File: src/rtl/conv_pkg.sv
// Shared state encoding and sizing helpers for the convolution pass controller.
package conv_pkg;

  typedef enum logic [2:0] {
    StIdle,
    StClear,
    StStream,
    StDrain,
    StFin
  } conv_state_e;

  // Output feature-map side length for an n x n map, k x k kernel and stride s.
  function automatic int unsigned OUT_DIM(input int unsigned n, input int unsigned k,
                                          input int unsigned s);
    return (n - k) / s + 1;
  endfunction

  // Cycles DRAIN may wait for the convolver pipeline to empty before giving up.
  function automatic int unsigned DRAIN_MAX(input int unsigned n, input int unsigned k);
    return n + k;
  endfunction

endpackage

File: src/rtl/conv_out_addr_gen.sv
// Output-buffer write address counter with the M-limit check and sticky error flag.
// Define CONV_CTRL_RELU_EN to clamp negative convolver results to zero on write.
module conv_out_addr_gen #(
  parameter int unsigned N      = 16,
  parameter int unsigned AW     = 16,
  parameter int unsigned CW     = 7,
  parameter int unsigned MaxOut = 64
) (
  input  logic          clk_i,
  input  logic          rst_ni,
  input  logic          clear_i,
  input  logic          accept_i,
  input  logic          timeout_i,
  input  logic [N-1:0]  op_i,
  output logic          wr_en_o,
  output logic [AW-1:0] wr_addr_o,
  output logic [N-1:0]  wr_data_o,
  output logic          full_o,
  output logic          err_o
);

  localparam logic [CW-1:0] MaxCnt = CW'(MaxOut);

  logic [CW-1:0] cnt_q, cnt_d;
  logic          err_q, err_d;

  assign full_o    = (cnt_q >= MaxCnt);
  assign wr_en_o   = accept_i && !full_o;
  assign wr_addr_o = AW'(cnt_q);
  assign err_o     = err_q;

`ifdef CONV_CTRL_RELU_EN
  assign wr_data_o = op_i[N-1] ? '0 : op_i;
`else
  assign wr_data_o = op_i;
`endif

  always_comb begin
    cnt_d = cnt_q;
    err_d = err_q;
    if (clear_i) begin
      cnt_d = '0;
      err_d = 1'b0;
    end else begin
      if (wr_en_o) begin
        cnt_d = cnt_q + 1'b1;
      end
      // A result beyond the expected map size, or a stalled pipeline, poisons the pass.
      if ((accept_i && full_o) || timeout_i) begin
        err_d = 1'b1;
      end
    end
  end

  always_ff @(posedge clk_i or negedge rst_ni) begin
    if (!rst_ni) begin
      cnt_q <= '0;
      err_q <= 1'b0;
    end else begin
      cnt_q <= cnt_d;
      err_q <= err_d;
    end
  end

endmodule

File: src/rtl/conv_ctrl.sv
// Convolution pass controller: streams an n x n activation map into the convolver and
// stores its results. Define CONV_CTRL_RELU_EN to zero negative results on write.
module conv_ctrl #(
  parameter int unsigned n  = 10,
  parameter int unsigned k  = 3,
  parameter int unsigned s  = 1,
  parameter int unsigned N  = 16,
  parameter int unsigned AW = 16
) (
  input  logic          clk,
  input  logic          global_rst_n,
  input  logic          start,
  output logic          busy,
  output logic          done,
  output logic          err,
  output logic          act_rd_en,
  output logic [AW-1:0] act_rd_addr,
  input  logic [N-1:0]  act_rd_data,
  output logic          conv_ce,
  output logic          conv_rst,
  output logic [N-1:0]  conv_act,
  input  logic [N-1:0]  conv_op,
  input  logic          conv_valid,
  input  logic          conv_end,
  output logic          out_wr_en,
  output logic [AW-1:0] out_wr_addr,
  output logic [N-1:0]  out_wr_data
);
  import conv_pkg::*;

  localparam int unsigned NPix     = n * n;
  localparam int unsigned CW       = $clog2(n * n + 1);
  localparam int unsigned OutCount = OUT_DIM(n, k, s) * OUT_DIM(n, k, s);
  localparam int unsigned DrainMax = DRAIN_MAX(n, k);
  localparam int unsigned DW       = $clog2(DrainMax + 1);

  // Reset asserts asynchronously but releases the FSM two clocks after deassertion.
  logic [1:0] rst_sync_q;
  logic       rst_n;

  always_ff @(posedge clk or negedge global_rst_n) begin
    if (!global_rst_n) begin
      rst_sync_q <= 2'b00;
    end else begin
      rst_sync_q <= {rst_sync_q[0], 1'b1};
    end
  end

  assign rst_n = rst_sync_q[1];

  conv_state_e   state_q, state_d;
  logic [CW-1:0] rd_addr_q, rd_addr_d;
  logic [DW-1:0] drain_q, drain_d;
  logic          rd_en_q;
  logic          full, timeout, accept, clear;

  always_comb begin
    state_d   = state_q;
    rd_addr_d = rd_addr_q;
    drain_d   = drain_q;
    timeout   = 1'b0;
    act_rd_en = 1'b0;
    done      = 1'b0;
    unique case (state_q)
      StIdle: begin
        if (start) state_d = StClear;
      end
      StClear: begin
        rd_addr_d = '0;
        drain_d   = '0;
        state_d   = StStream;
      end
      StStream: begin
        act_rd_en = 1'b1;
        if (rd_addr_q == CW'(NPix - 1)) begin
          state_d = StDrain;
        end else begin
          rd_addr_d = rd_addr_q + 1'b1;
        end
      end
      StDrain: begin
        if (full || conv_end) begin
          state_d = StFin;
        end else if (drain_q == DW'(DrainMax - 1)) begin
          timeout = 1'b1;
          state_d = StFin;
        end else begin
          drain_d = drain_q + 1'b1;
        end
      end
      StFin: begin
        done    = 1'b1;
        state_d = StIdle;
      end
      default: state_d = StIdle;
    endcase
  end

  always_ff @(posedge clk or negedge rst_n) begin
    if (!rst_n) begin
      state_q   <= StIdle;
      rd_addr_q <= '0;
      drain_q   <= '0;
      rd_en_q   <= 1'b0;
    end else begin
      state_q   <= state_d;
      rd_addr_q <= rd_addr_d;
      drain_q   <= drain_d;
      rd_en_q   <= act_rd_en;
    end
  end

  assign busy        = (state_q != StIdle);
  assign conv_rst    = !rst_n || (state_q == StClear);
  assign act_rd_addr = AW'(rd_addr_q);
  assign conv_ce     = rd_en_q || (state_q == StDrain);
  // Once the final RAM word has been consumed, DRAIN feeds zeros to flush the pipeline.
  assign conv_act    = (state_q == StDrain && !rd_en_q) ? '0 : act_rd_data;
  assign accept      = conv_valid && (state_q == StStream || state_q == StDrain);
  assign clear       = (state_q == StClear);

  conv_out_addr_gen #(
    .N      (N),
    .AW     (AW),
    .CW     (CW),
    .MaxOut (OutCount)
  ) u_out_addr_gen (
    .clk_i     (clk),
    .rst_ni    (rst_n),
    .clear_i   (clear),
    .accept_i  (accept),
    .timeout_i (timeout),
    .op_i      (conv_op),
    .wr_en_o   (out_wr_en),
    .wr_addr_o (out_wr_addr),
    .wr_data_o (out_wr_data),
    .full_o    (full),
    .err_o     (err)
  );

endmodule
File: config.mk
export PLATFORM = asap7
export DESIGN_NAME = conv_ctrl
export DESIGN_NICKNAME = d
export VERILOG_FILES = /design/src/rtl/conv_pkg.sv /design/src/rtl/conv_out_addr_gen.sv /design/src/rtl/conv_ctrl.sv
export SDC_FILE = /design/constraint.sdc
export NUM_CORES = 1
export LEC_CHECK = 0
export BUFFER_PORTS_ARGS = -buffer_cell BUFx3_ASAP7_75t_R
export CAP_MARGIN = 25
export CORE_MARGIN = 3
export CORE_UTILIZATION = 30
export CORNER = WC
export CTS_CLUSTER_SIZE = 10
export DETAILED_ROUTE_END_ITERATION = 8
export GPL_ROUTABILITY_DRIVEN = 0
export SKIP_CTS_REPAIR_TIMING = 1
export SYNTH_ARGS = -nofsm -noshare
export SYNTH_HDL_FRONTEND = slang
export SYNTH_SLANG_ARGS = --single-unit
File: constraint.sdc
# times in ps, capacitances in fF
create_clock -name clk -period 790 [get_ports clk]
set_input_delay 158 -clock clk [delete_from_list [all_inputs] [get_ports clk]]
set_output_delay 158 -clock clk [all_outputs]
set_load 5 [all_outputs]
Word-level counts from Yosys, hierarchy flattened:

Cells that the tools add are included.

* register bits after elaboration: 25
* bits in latches: 0
* memory bits (writable): 0
* bits in read-only memories: 0
* input port bits: 37
* output and inout bits: 71
* word-level logic and storage cells: 64
* memories kept: 0

* add/subtract/negate cells: 3
* multipliers: 0
* divide/modulo/power cells: 0
* $lt $le $gt $ge: 1
* equality and inequality tests: 12
* shift-type cells: 0
* mux-type cells: 20
* bitwise gates (word level): 0
* reductions and logical operators: 21

Operator list (number)
* 7-bit 2-to-1 mux: 3
* 16-bit 2-to-1 mux: 1
* 7-bit by 1-bit adder with 7-bit output, second input constant: 2
* 7-bit case mux with 2 select lines: 1
* 3-bit 2-to-1 mux: 4
* 3-bit case mux with 4 select lines: 1
* 2-bit inequality test, second input constant: 5
* 4-bit 2-to-1 mux: 2
* 4-bit case mux with 2 select lines: 1
* 2-bit nonzero test: 4
* 7-bit == test, second input constant: 1
* 7-bit greater-or-equal comparator, second input constant: 1
* 1-bit 2-to-1 mux: 7
* 3-bit by 2-bit == test with 1-bit output, second input constant: 2
* 3-bit AND reduction: 2
* 1-bit logical OR: 5
* 4-bit by 1-bit adder with 4-bit output, second input constant: 1
* 4-bit == test, second input constant: 1
* 1-bit logical AND: 4
* 3-bit by 1-bit == test with 1-bit output, second input constant: 1
* 3-bit == test, second input constant: 1
* 1-bit zero test: 3
* 3-bit zero test: 1
* 3-bit inequality test, second input constant: 1
* 2 further kinds: 2

Logic depth before layout (Yosys ltp):

Gate-level depths: netlist of run 1.

* word-level depth: 7
* gate-level depth with buffers: 6
* gate-level depth less buffers: 4

Modules after synthesis:

A second synthesis of run 1 with hierarchy kept.

* cells, all modules: 206
* area, all modules: 25.150 um2

By module, submodules not included
* conv_ctrl: instances 1, cells an instance 133, area an instance 16.592 um2
* conv_out_addr_gen: instances 1, cells an instance 73, area an instance 8.558 um2

Worst setup path after synthesis of run 1:

No wires, ideal clock.

* kind: flip-flop to output port
* start: register state_q[0]
* end: output conv_act[10]
* arrival time: 356.3 ps
* setup slack: 275.7 ps
* stages on the path, launching flop included: 6
* path buffers: 1
* cells stage by stage: DFFASRHQNx1 > INVx1 > AND3x1 > NAND2x1 > BUFx2 > AND2x2

* longest elaborated chain between the ends: 3

Ends and longest elaborated chain
* start: declaration: RTL line conv_ctrl.sv:51 `conv_state_e state_q, state_d;`
* start signal: assignment: RTL line conv_ctrl.sv:101 `state_q <= StIdle;`
* start signal: assignment: RTL line conv_ctrl.sv:106 `state_q <= state_d;`
* 3-bit by 2-bit == test with 1-bit output: RTL line conv_ctrl.sv:118 `assign conv_act = (state_q == StDrain && !rd_en_q) ? '0 : act_rd_data;`
* 1-bit logical AND: RTL line conv_ctrl.sv:118
* 16-bit 2-to-1 mux: RTL line conv_ctrl.sv:118
* end: declaration: RTL line conv_ctrl.sv:21 `output logic [N-1:0] conv_act,`

Every way passes these cells.

Worst setup path in the final report of run 1:

* start: register state_q[1]
* end: output conv_act[13]

Same word-level chain as after synthesis.

==> results of run 1 <==
cell type report:
cell class / instances / share of cell area [%]
clock buffers: 4 / 0.9547
multi-input cells: 102 / 34.80
flip-flops and latches: 25 / 31.03
inverters: 27 / 4.010
repair buffers: 59 / 16.80
tie cells: 44 / 6.301
well taps: 64 / 6.110
critical path, delay by kind of cell, from the launching register on:
family	cells	cell delay, ps
simple gates	3	189
buf+inv	3	147
flops	1	97
power breakdown:
part	internal [mW]	switching, mW	total [mW]
Sequential	0.0308	0.00855	0.0394
Clock	0.00403	0.00869	0.0127
Combinational	0.0368	0.0513	0.0884
Total	0.0716	0.0686	0.141
registers in the layout, summed over array words and instances (netlist names):
name	count
rd_en_q	1
drain_q	4
rd_addr_q	7
u_out_addr_gen.cnt_q	7
state_q	3
rst_sync_q	2
u_out_addr_gen.err_o	1
worst paths after layout:
check	startpoint	to	slack, ps	depth (start not counted)
worst min-delay path	global_rst_n	rst_sync_q[0]$_DFF_PN0_	57	1
worst max-delay path	state_q[1]$_DFFE_PN0P_	conv_act[13]	123	6
max in group asynchronous	rst_sync_q[1]$_DFF_PN0_	drain_q[2]$_DFFE_PN0P_	616	2
worst min register to register	rst_sync_q[0]$_DFF_PN0_	rst_sync_q[1]$_DFF_PN0_	67	1
worst max register to register	state_q[1]$_DFFE_PN0P_	drain_q[1]$_DFFE_PN0P_	370	5
min in group clk	rst_sync_q[0]$_DFF_PN0_	rst_sync_q[1]$_DFF_PN0_	67	1
stage by stage:
step / area [um^2] / hold WS [ps] / std cells / total power, mW / setup slack, ps
CTS: 30.55 / 54.31 / 325 / 0.1418 / 121.4
finish: 30.55 / 56.53 / 325 / 0.1405 / 123.2
detailed placement: 30.25 / 68.90 / 321 / 0.1293 / 218.7
floorplan: 26.70 / 67.23 / 242 / 0.1144 / 275.7
global route: 30.55 / 47.74 / 325 / 0.1478 / 95.69
global placement: 30.25 / 68.46 / 321 / 0.1292 / 226.6
routing by layer:
layer,global-route usage [%],up-vias,wire length [um]
M1,-,704,-
M2,7.961,958,258
M3,4.627,119,227
M4,3.640,45,148
M5,0.9416,10,30
M6,0.1327,0,0
M7,0,-,0
cells in the final DEF, fill, tap and decap left out, types with 4 or more instances in the layout:
master and count:
AO21x1 6, BUFx3 57, AND2x2 24, BUFx2 6
OR4x1 8, OA211x2 5, TIELOx1 18, DFFASRHQNx1 25
XNOR2x2 4, TIEHIx1 26, AND4x1 7, OR5x1 4
NAND2x1 7, AND3x1 12, INVx1 24, OR3x1 5
logic make-up (layout without fill, tap and decap cells):
kind of cell	after synthesis	in the layout	synth area share, %
AND/OR/NAND/NOR	75	75	28.21
buffers and inverters	71	90	18.77
AO/OA/AOI/OAI	22	22	11.26
XOR/XNOR	5	5	3.284
flip-flops	25	25	38.12
other	2	44	0.3519
==> metrics.md, run 1 <==
| Metric | Value |
|---|---|
| Status | `finished clean` |
| Worst EP arrival | `a little over 500 ps` |
| Clock slew at reported path FFs | `between 60 and 70 ps` |
| Most frequent cell after synthesis | `BUFx2` |
| Yosys Warn Count | `1` |
| Core area | `between 70 and 80 um^2` |
| #FFs+latches synth | `25` |
| Setup TNS | `0 ps` |
| Residual DRC count | `0` |
| Worst VDD drop | `1422 uV` |
| Overflow left after global routing | `0` |
| Worst slew margin | `between 40% and 50%` |
| Syn_area_per_cell | `0.1243 um^2` |
| Layout cell share with drive strength beyond 1 | `42.15%` |
| Initial DRC Count | `65` |
| Worst hold path type | `input port to async pin` |
| CP required | `~630 ps` |
| GRT Total Usage | `under 10%` |
| CTS Buffer Depth | `2` |
| Synth top area share | `about two fifths` |
| Clk sink count | `25` |
| Die ar. | `228.1 um^2` |
| Setup Crit Path Kind | `flip-flop to output port` |
| Worst Tran Pin Value | `~160 ps` |
| Critical path's slowest cell | `DFFASRHQNx1` |
| Max Slew Vio Count | `0` |
| Sequential area share after synthesis | `38.12%` |
| RSZ-0062 raised after global routing | `false` |
| CP Capture Type | `output port` |
| Initial Util | `between 30% and 40%` |
| Leading post-synthesis cells by cell area | `DFFASRHQNx1 38%, BUFx2 12%, AND2x2 8.4%` |
| CP startpoint kind | `flip-flop` |
| Area taken by multi-input logic gates | `10.63 um^2` |
| Largest net degree at the start of global routing | `25` |
| Fill count | `418` |
| Routed wire per std cell | `2.046 um` |
| Crit path max fanout | `16` |
| Detailed placement HPWL | `about 560 um` |
| Pleak | `roughly 330 nW` |
| Register area | `9.477 um^2` |
| Synthesis-to-layout area growth | `22.87%` |
| Port bufs | `57` |
| Post-synth top cells | `40 x BUFx2, 25 x DFFASRHQNx1, 24 x AND2x2, 24 x INVx1, 12 x AND3x1` |
| Mapped Area | `between 20 and 25 um^2` |
| CP cell instances | `BUFx2 > INVx1 > AND3x1 > NAND2x1 > AND2x2 > BUFx3` |
| Crit share post-route | `a little over four fifths` |
| Root buf cell | `BUFx2` |
| CTS tree | `built` |
| Max frequency | `1500 MHz` |
| Max incr delay on CP | `between 90 and 100 ps` |
| First-pass iteration count of the detailed router | `4` |
| Clock skew | `between 7 and 8 ps` |
| Skew-Pair Late Insertion Delay | `74 ps` |
| Vias | `approximately 1,800` |
| Final core occ | `around two fifths` |
| Crit path time final | `666.8 ps` |
| Antenna Violating Nets Remaining | `0` |
| Ports | `~110` |
| Most used DFF post-synth | `DFFASRHQNx1` |
| Inserted Clock Buffers | `3` |
| Final WL | `approximately 670 um` |
| Final setup vio count | `0` |
| Post-synth cell types | `35` |
| Power per Cell Area | `about 4600 nW/um^2` |
| Num rows | `32` |
| NumNets Final | `approximately 300` |
| Final Hold Fails | `0` |
| Die span in x | `around 15 um` |
| Global-route wire length before repair | `999 um` |
| # H-tree levels | `1` |
| Largest area contributor in the netlist | `DFFASRHQNx1` |
| Post-DR vias/cell | `5.649` |
| Fraction of registers with async set/reset | `100.0%` |
| Max capacitance violation total | `0` |
| Vias in the first global route | `about 1,600` |
| Ant diodes | `0` |
| Syn Inst Count | `200` |
| Die H | `~15 um` |
(Power assumes the default switching activity.)
==> run 2, diff against run 1 <==
==> constraint.sdc (replaced) <==
# times in ps, capacitances in fF
create_clock -name clk -period 580 [get_ports clk]
set_input_delay 116 -clock clk [delete_from_list [all_inputs] [get_ports clk]]
set_output_delay 116 -clock clk [all_outputs]
set_load 5 [all_outputs]
==> metrics.md, run 2 (synthesis results as in run 1) <==
| Metric | Value |
|---|---|
| FF-to-FF Start | `rd_addr_q[3]$_DFFE_PN0P_` |
| CTS tree | `built` |
| Final Hold Slack | `30.81 ps (-25.72 ps)` |
| Core area | `78.38 um^2 (unchanged)` |
| Setup TNS | `0 ps (unchanged)` |
| Inserted Clock Buffers | `3 (unchanged)` |
| Residual DRC count | `0 (unchanged)` |
| Crit path time final | `552.8 ps` |
| Max capacitance violation total | `0 (unchanged)` |
| Ant diodes | `0 (unchanged)` |
| Ports | `108 (unchanged)` |
| Final setup vio count | `0 (unchanged)` |
| Top delay family on crit path | `simple AND/OR/NAND/NOR gates` |
| Total chip power | `0.1963 mW (+40%)` |
| Max frequency | `around 1800 MHz` |
| Critical path's slowest cell | `DFFASRHQNx1` |
| Power per Cell Area | `6333 nW/um^2 (+38%)` |
| Final Hold Fails | `0 (unchanged)` |
| Final WL | `681 um (+2.4%)` |
| Max Slew Vio Count | `0 (unchanged)` |
| Crit path max fanout | `16 (unchanged)` |
| CP startpoint kind | `flip-flop` |
| Overflow left after global routing | `0 (unchanged)` |
| Detailed placement HPWL | `562 um (-0.11%)` |
| Num rows | `32 (unchanged)` |
| NumNets Final | `304 (+1.7%)` |
| Reg-to-reg setup timing slack | `181 ps (-189 ps)` |
| Routed wire per std cell | `2.064 um (+0.85%)` |
| Fin cells | `330 (+1.5%)` |
| Max incr delay on CP | `107 ps (+10 ps)` |
| Die ar. | `228.1 um^2 (unchanged)` |
| Setup Crit Path Kind | `flip-flop to output port` |
| Skew-Pair Late Insertion Delay | `77 ps (+4 ps)` |
| Worst VDD drop | `1847 uV (+30%)` |
| Initial Util | `31.72% (unchanged)` |
| Largest net degree at the start of global routing | `24 (-4.0%)` |
| Worst slew margin | `50.93% (+1.7 points)` |
| Die H | `15.10 um (unchanged)` |
| Worst Tran Pin Value | `157.0 ps (-5.476 ps)` |
| RSZ-0062 raised after global routing | `false` |
| Vias in the first global route | `1,674 (+1.5%)` |
| Clock slew at reported path FFs | `72 ps (+8 ps)` |
| Antenna Violating Nets Remaining | `0 (unchanged)` |
| Layout cell share with drive strength beyond 1 | `43.61% (+1.5 points)` |
| Status | `finished clean` |
| CP required | `464 ps (-168 ps)` |
| Worst EP arrival | `437 ps (-72 ps)` |
| WP buf/inv | `2 (-1)` |
| Crit share post-route | `95.30%` |
| Worst hold path type | `input port to async pin` |
| CTS Buffer Depth | `2 (unchanged)` |
| Pleak | `340.5 nW (+2.2%)` |
| Number of instances in the placed design | `322 (+0.31%)` |
| CP Capture Type | `output port` |
| Vias | `1,875 (+2.1%)` |
| Commonest cells after routing, fill and taps aside | `58 x BUFx3, 26 x TIEHIx1, 25 x DFFASRHQNx1` |
| First-pass iteration count of the detailed router | `4 (unchanged)` |
| Clk sink count | `25 (unchanged)` |
| Final core occ | `39.55% (+0.58 points)` |
| Root buf cell | `BUFx2` |
| Global-route wire length before repair | `989 um (-1.0%)` |
| # H-tree levels | `1 (unchanged)` |
| Post-DR vias/cell | `5.682 (+0.58%)` |
| GRT Total Usage | `3.427% (-0.012 points)` |
| Port bufs | `57 (unchanged)` |
| Synthesis-to-layout area growth | `24.69%` |
| CP cell instances | `INVx1 > AND3x1 > NAND2x2 > AND2x2 > BUFx3` |
| Largest regs | `rd_addr_q x7, u_out_addr_gen.cnt_q x7, drain_q x4` |
| Clock skew | `8.118 ps (+0.5573 ps)` |
| Most common cell after layout, fill and taps aside | `BUFx3` |
| Die span in x | `15.10 um (unchanged)` |
| Crit path from | `state_q[1]$_DFFE_PN0P_` |
| Initial DRC Count | `30 (-54%)` |
-- run 2: layout make-up --
cell class,instances,area (um^2)
multi-input combinational,102,10.69
sequential,25,9.477
inverter,27,1.225
clock inverter,1,0.08748
fill,425,47.39
tap,64,1.866
clock buffer,3,0.2187
timing repair buffer,64,5.511
tie,44,1.925
-- run 2: through the flow --
stage                     cell area, um^2  worst slack [ps]
final                               31.00             27.24
after global routing                31.00             2.307
after detailed placement            30.33             106.5
after CTS                           30.63             3.901
after global placement              30.33             108.4
after floorplan                     26.70             107.7
-- run 2: worst register-to-register path, delay by kind of cell, from the launching register on --
kind	cells	stage delay, ps
simple gates	3	221
flops	1	128
compound gates	1	26
-- run 2: worst paths after layout --
kind                                            end  cells after the start
min reg2reg                 rst_sync_q[1]$_DFF_PN0_                      1
max                                    conv_act[12]                      5
max in group asynchronous         rd_en_q$_DFF_PN0_                      2
min in group clk            rst_sync_q[1]$_DFF_PN0_                      1
max reg2reg                rd_addr_q[6]$_DFFE_PN0P_                      4
min                         rst_sync_q[1]$_DFF_PN0_                      2
-- run 2: report_power, final --
part           leakage, nW  total, mW  internal (mW)  switching [mW]
Sequential            49.8     0.0511         0.0419         0.00915
Combinational          286      0.127         0.0524          0.0745
Clock                 4.24     0.0180        0.00499          0.0130
Total                  340      0.196         0.0993          0.0966
-- run 2: routing by layer --
layer	vias up	wire length (um)	track usage, %
M5	10	27	0.7672
M3	145	226	4.887
M2	966	281	7.835
M7	-	0	0
M4	40	144	3.537
M1	714	-	-
M6	0	0	0.1327
==> run 3, diff against run 2 <==
--- a/config.mk
+++ b/config.mk
@@ -13,6 +13,7 @@
 export CTS_CLUSTER_SIZE = 10
 export DETAILED_ROUTE_END_ITERATION = 8
 export GPL_ROUTABILITY_DRIVEN = 0
+export PLACE_DENSITY = 0.64
 export SKIP_CTS_REPAIR_TIMING = 1
 export SYNTH_ARGS = -nofsm -noshare
 export SYNTH_HDL_FRONTEND = slang
==> metrics.md, run 3 (synthesis results as in run 1) <==
| Metric | Value |
|---|---|
| Status | `finished clean` |
| NumNets Final | `303 (-0.33%)` |
| Initial Util | `31.72% (unchanged)` |
| Residual DRC count | `0 (unchanged)` |
| Reg-to-reg setup timing slack | `182 ps (about the same)` |
| Core area | `78.38 um^2 (unchanged)` |
| Final WL | `677 um (-0.59%)` |
| Detailed placement HPWL | `565.6 um (+0.64%)` |
| Initial DRC Count | `78 (+160%)` |
| Num rows | `32 (unchanged)` |
| Post-DR vias/cell | `5.763 (+1.4%)` |
| Die ar. | `228.1 um^2 (unchanged)` |
| Global-route wire length before repair | `995 um (+0.61%)` |
| CP required | `464 ps (about the same)` |
| CP Capture Type | `output port` |
| Inserted Clock Buffers | `3 (unchanged)` |
| CTS Buffer Depth | `2 (unchanged)` |
| Sw Pwr | `0.09524 mW (-1.5%)` |
| Clk sink count | `25 (unchanged)` |
| Sw Share | `47.68% (-1.5 points)` |
| Worst slew margin | `51.38% (+0.45 points)` |
| GRT Total Usage | `3.416% (-0.011 points)` |
| Setup Crit Path Kind | `flip-flop to output port` |
| Overflow left after global routing | `0 (unchanged)` |
| RSZ-0062 raised after global routing | `false` |
| Worst VDD drop | `1863 uV (+0.88%)` |
| Skew-Pair Late Insertion Delay | `75 ps (-2 ps)` |
| Largest regs | `rd_addr_q x7, u_out_addr_gen.cnt_q x7, drain_q x4` |
| Commonest cells after routing, fill and taps aside | `58 x BUFx3, 26 x TIEHIx1, 25 x DFFASRHQNx1` |
| Routed wire per std cell | `2.058 um (-0.29%)` |
| Ports | `108 (unchanged)` |
| Max Slew Vio Count | `0 (unchanged)` |
| Part of the power in registers | `25.7% (-0.3 points)` |
| Largest net degree at the start of global routing | `24 (unchanged)` |
| Fill count | `412 (-3.1%)` |
| Port bufs | `57 (unchanged)` |
| Final setup vio count | `0 (unchanged)` |
| R2r endpoint | `rd_addr_q[6]$_DFFE_PN0P_` |
| R2r worst-path depth | `4 (unchanged)` |
| Die H | `15.10 um (unchanged)` |
| # H-tree levels | `1 (unchanged)` |
| CTS tree | `built` |
| Antenna Violating Nets Remaining | `0 (unchanged)` |
| Root buf cell | `BUFx2` |
| Power per Cell Area | `6434 nW/um^2 (+1.6%)` |
| CP startpoint kind | `flip-flop` |
| Die span in x | `15.10 um (unchanged)` |
| Worst Tran Pin Value | `155.6 ps (-1.427 ps)` |
| Worst EP arrival | `436 ps (about the same)` |
| Pleak | `342.3 nW (+0.55%)` |
| Power share of the combinational group | `63.4% (-1.4 points)` |
| Synthesis-to-layout area growth | `24.87%` |
| First-pass iteration count of the detailed router | `4 (unchanged)` |
| Max frequency | `1811 MHz (+0.10%)` |
| Vias in the first global route | `1,657 (-1.0%)` |
| Final Hold Fails | `0 (unchanged)` |
| Final worst slack | `27.80 ps (+0.5572 ps)` |
| Crit path max fanout | `16 (unchanged)` |
| Clk pwr share | `11.0% (+1.8 points)` |
| Vias | `1,896 (+1.1%)` |
| Crit share post-route | `95.21% (-0.096 points)` |
| Setup TNS | `0 ps (unchanged)` |
| Worst hold path type | `input port to async pin` |
| Most common cell after layout, fill and taps aside | `BUFx3` |
| Crit path time final | `552.2 ps (-0.5572 ps)` |
| Int Pwr | `0.1042 mW (+4.9%)` |
| Layout cell share with drive strength beyond 1 | `43.40% (-0.21 points)` |
| Clock skew | `7.768 ps (-0.3501 ps)` |
| DP Worst Slack | `103.5 ps (-3.007 ps)` |
| Clock slew at reported path FFs | `66 ps (-6 ps)` |
| FF-to-FF Start | `rd_addr_q[3]$_DFFE_PN0P_` |
| Ant diodes | `0 (unchanged)` |
| Max capacitance violation total | `0 (unchanged)` |
[run 3: worst max-delay path by stage]
stage | from | end | slack, ps | cells after the start
4_1_cts | state_q[1]$_DFFE_PN0P_ | conv_act[1] | 5 | 5
3_3_place_gp | state_q[2]$_DFFE_PN0P_ | conv_act[6] | 108 | 4
5_1_grt | state_q[1]$_DFFE_PN0P_ | conv_act[7] | 3 | 5
3_5_place_dp | state_q[2]$_DFFE_PN0P_ | conv_act[1] | 103 | 4
6_report | state_q[1]$_DFFE_PN0P_ | conv_act[11] | 28 | 5
2_1_floorplan | state_q[0]$_DFFE_PN0P_ | conv_act[10] | 108 | 5
[run 3: worst max-delay path: stages (launching register included)]
cell and delay [ps]:
DFFASRHQNx1 106, INVx1 49, AND3x1 76, NAND2x2 47
AND2x2 44, BUFx3 36
[run 3: per-layer routing]
layer	vias up	GRT usage [%]	routed length, um
M7	-	0	0
M6	0	0.05309	0
M5	4	0.8195	30
M4	49	4.207	160
M3	136	4.913	227
M2	995	7.171	257
M1	712	-	-
[run 3: stage by stage]
step	area (um^2)	power (mW)	hold WS [ps]	util [%]	cells
2_1_floorplan	26.70	0.1557	67.23	-	242
3_3_place_gp	30.33	0.1764	69.26	38.69	322
3_5_place_dp	30.33	0.1770	71.76	38.69	322
4_1_cts	30.75	0.1988	8.689	39.23	326
5_1_grt	31.04	0.2089	4.753	39.60	329
6_report	31.04	0.1997	12.78	39.60	329
[run 3: final cells by class]
| type | instances | area (um^2) | area share (%) |
|---|---|---|---|
| clock buffers | 4 | 0.4228 | 1.362 |
| inverters | 27 | 1.225 | 3.946 |
| multi-input cells | 102 | 10.69 | 34.43 |
| flip-flops and latches | 25 | 9.477 | 30.53 |
| well taps | 64 | 1.866 | 6.012 |
| tie cells | 44 | 1.925 | 6.200 |
| repair buffers | 63 | 5.438 | 17.52 |
[run 3: power by group through the flow]
stage / Clock, mW / Combinational [mW] / Sequential, mW
4_1_cts: 0.0225 / 0.124 / 0.0525
2_1_floorplan: 0 / 0.104 / 0.0521
3_3_place_gp: 0 / 0.123 / 0.0533
6_report: 0.0219 / 0.127 / 0.0513
3_5_place_dp: 0 / 0.123 / 0.0536
5_1_grt: 0.0234 / 0.133 / 0.0522
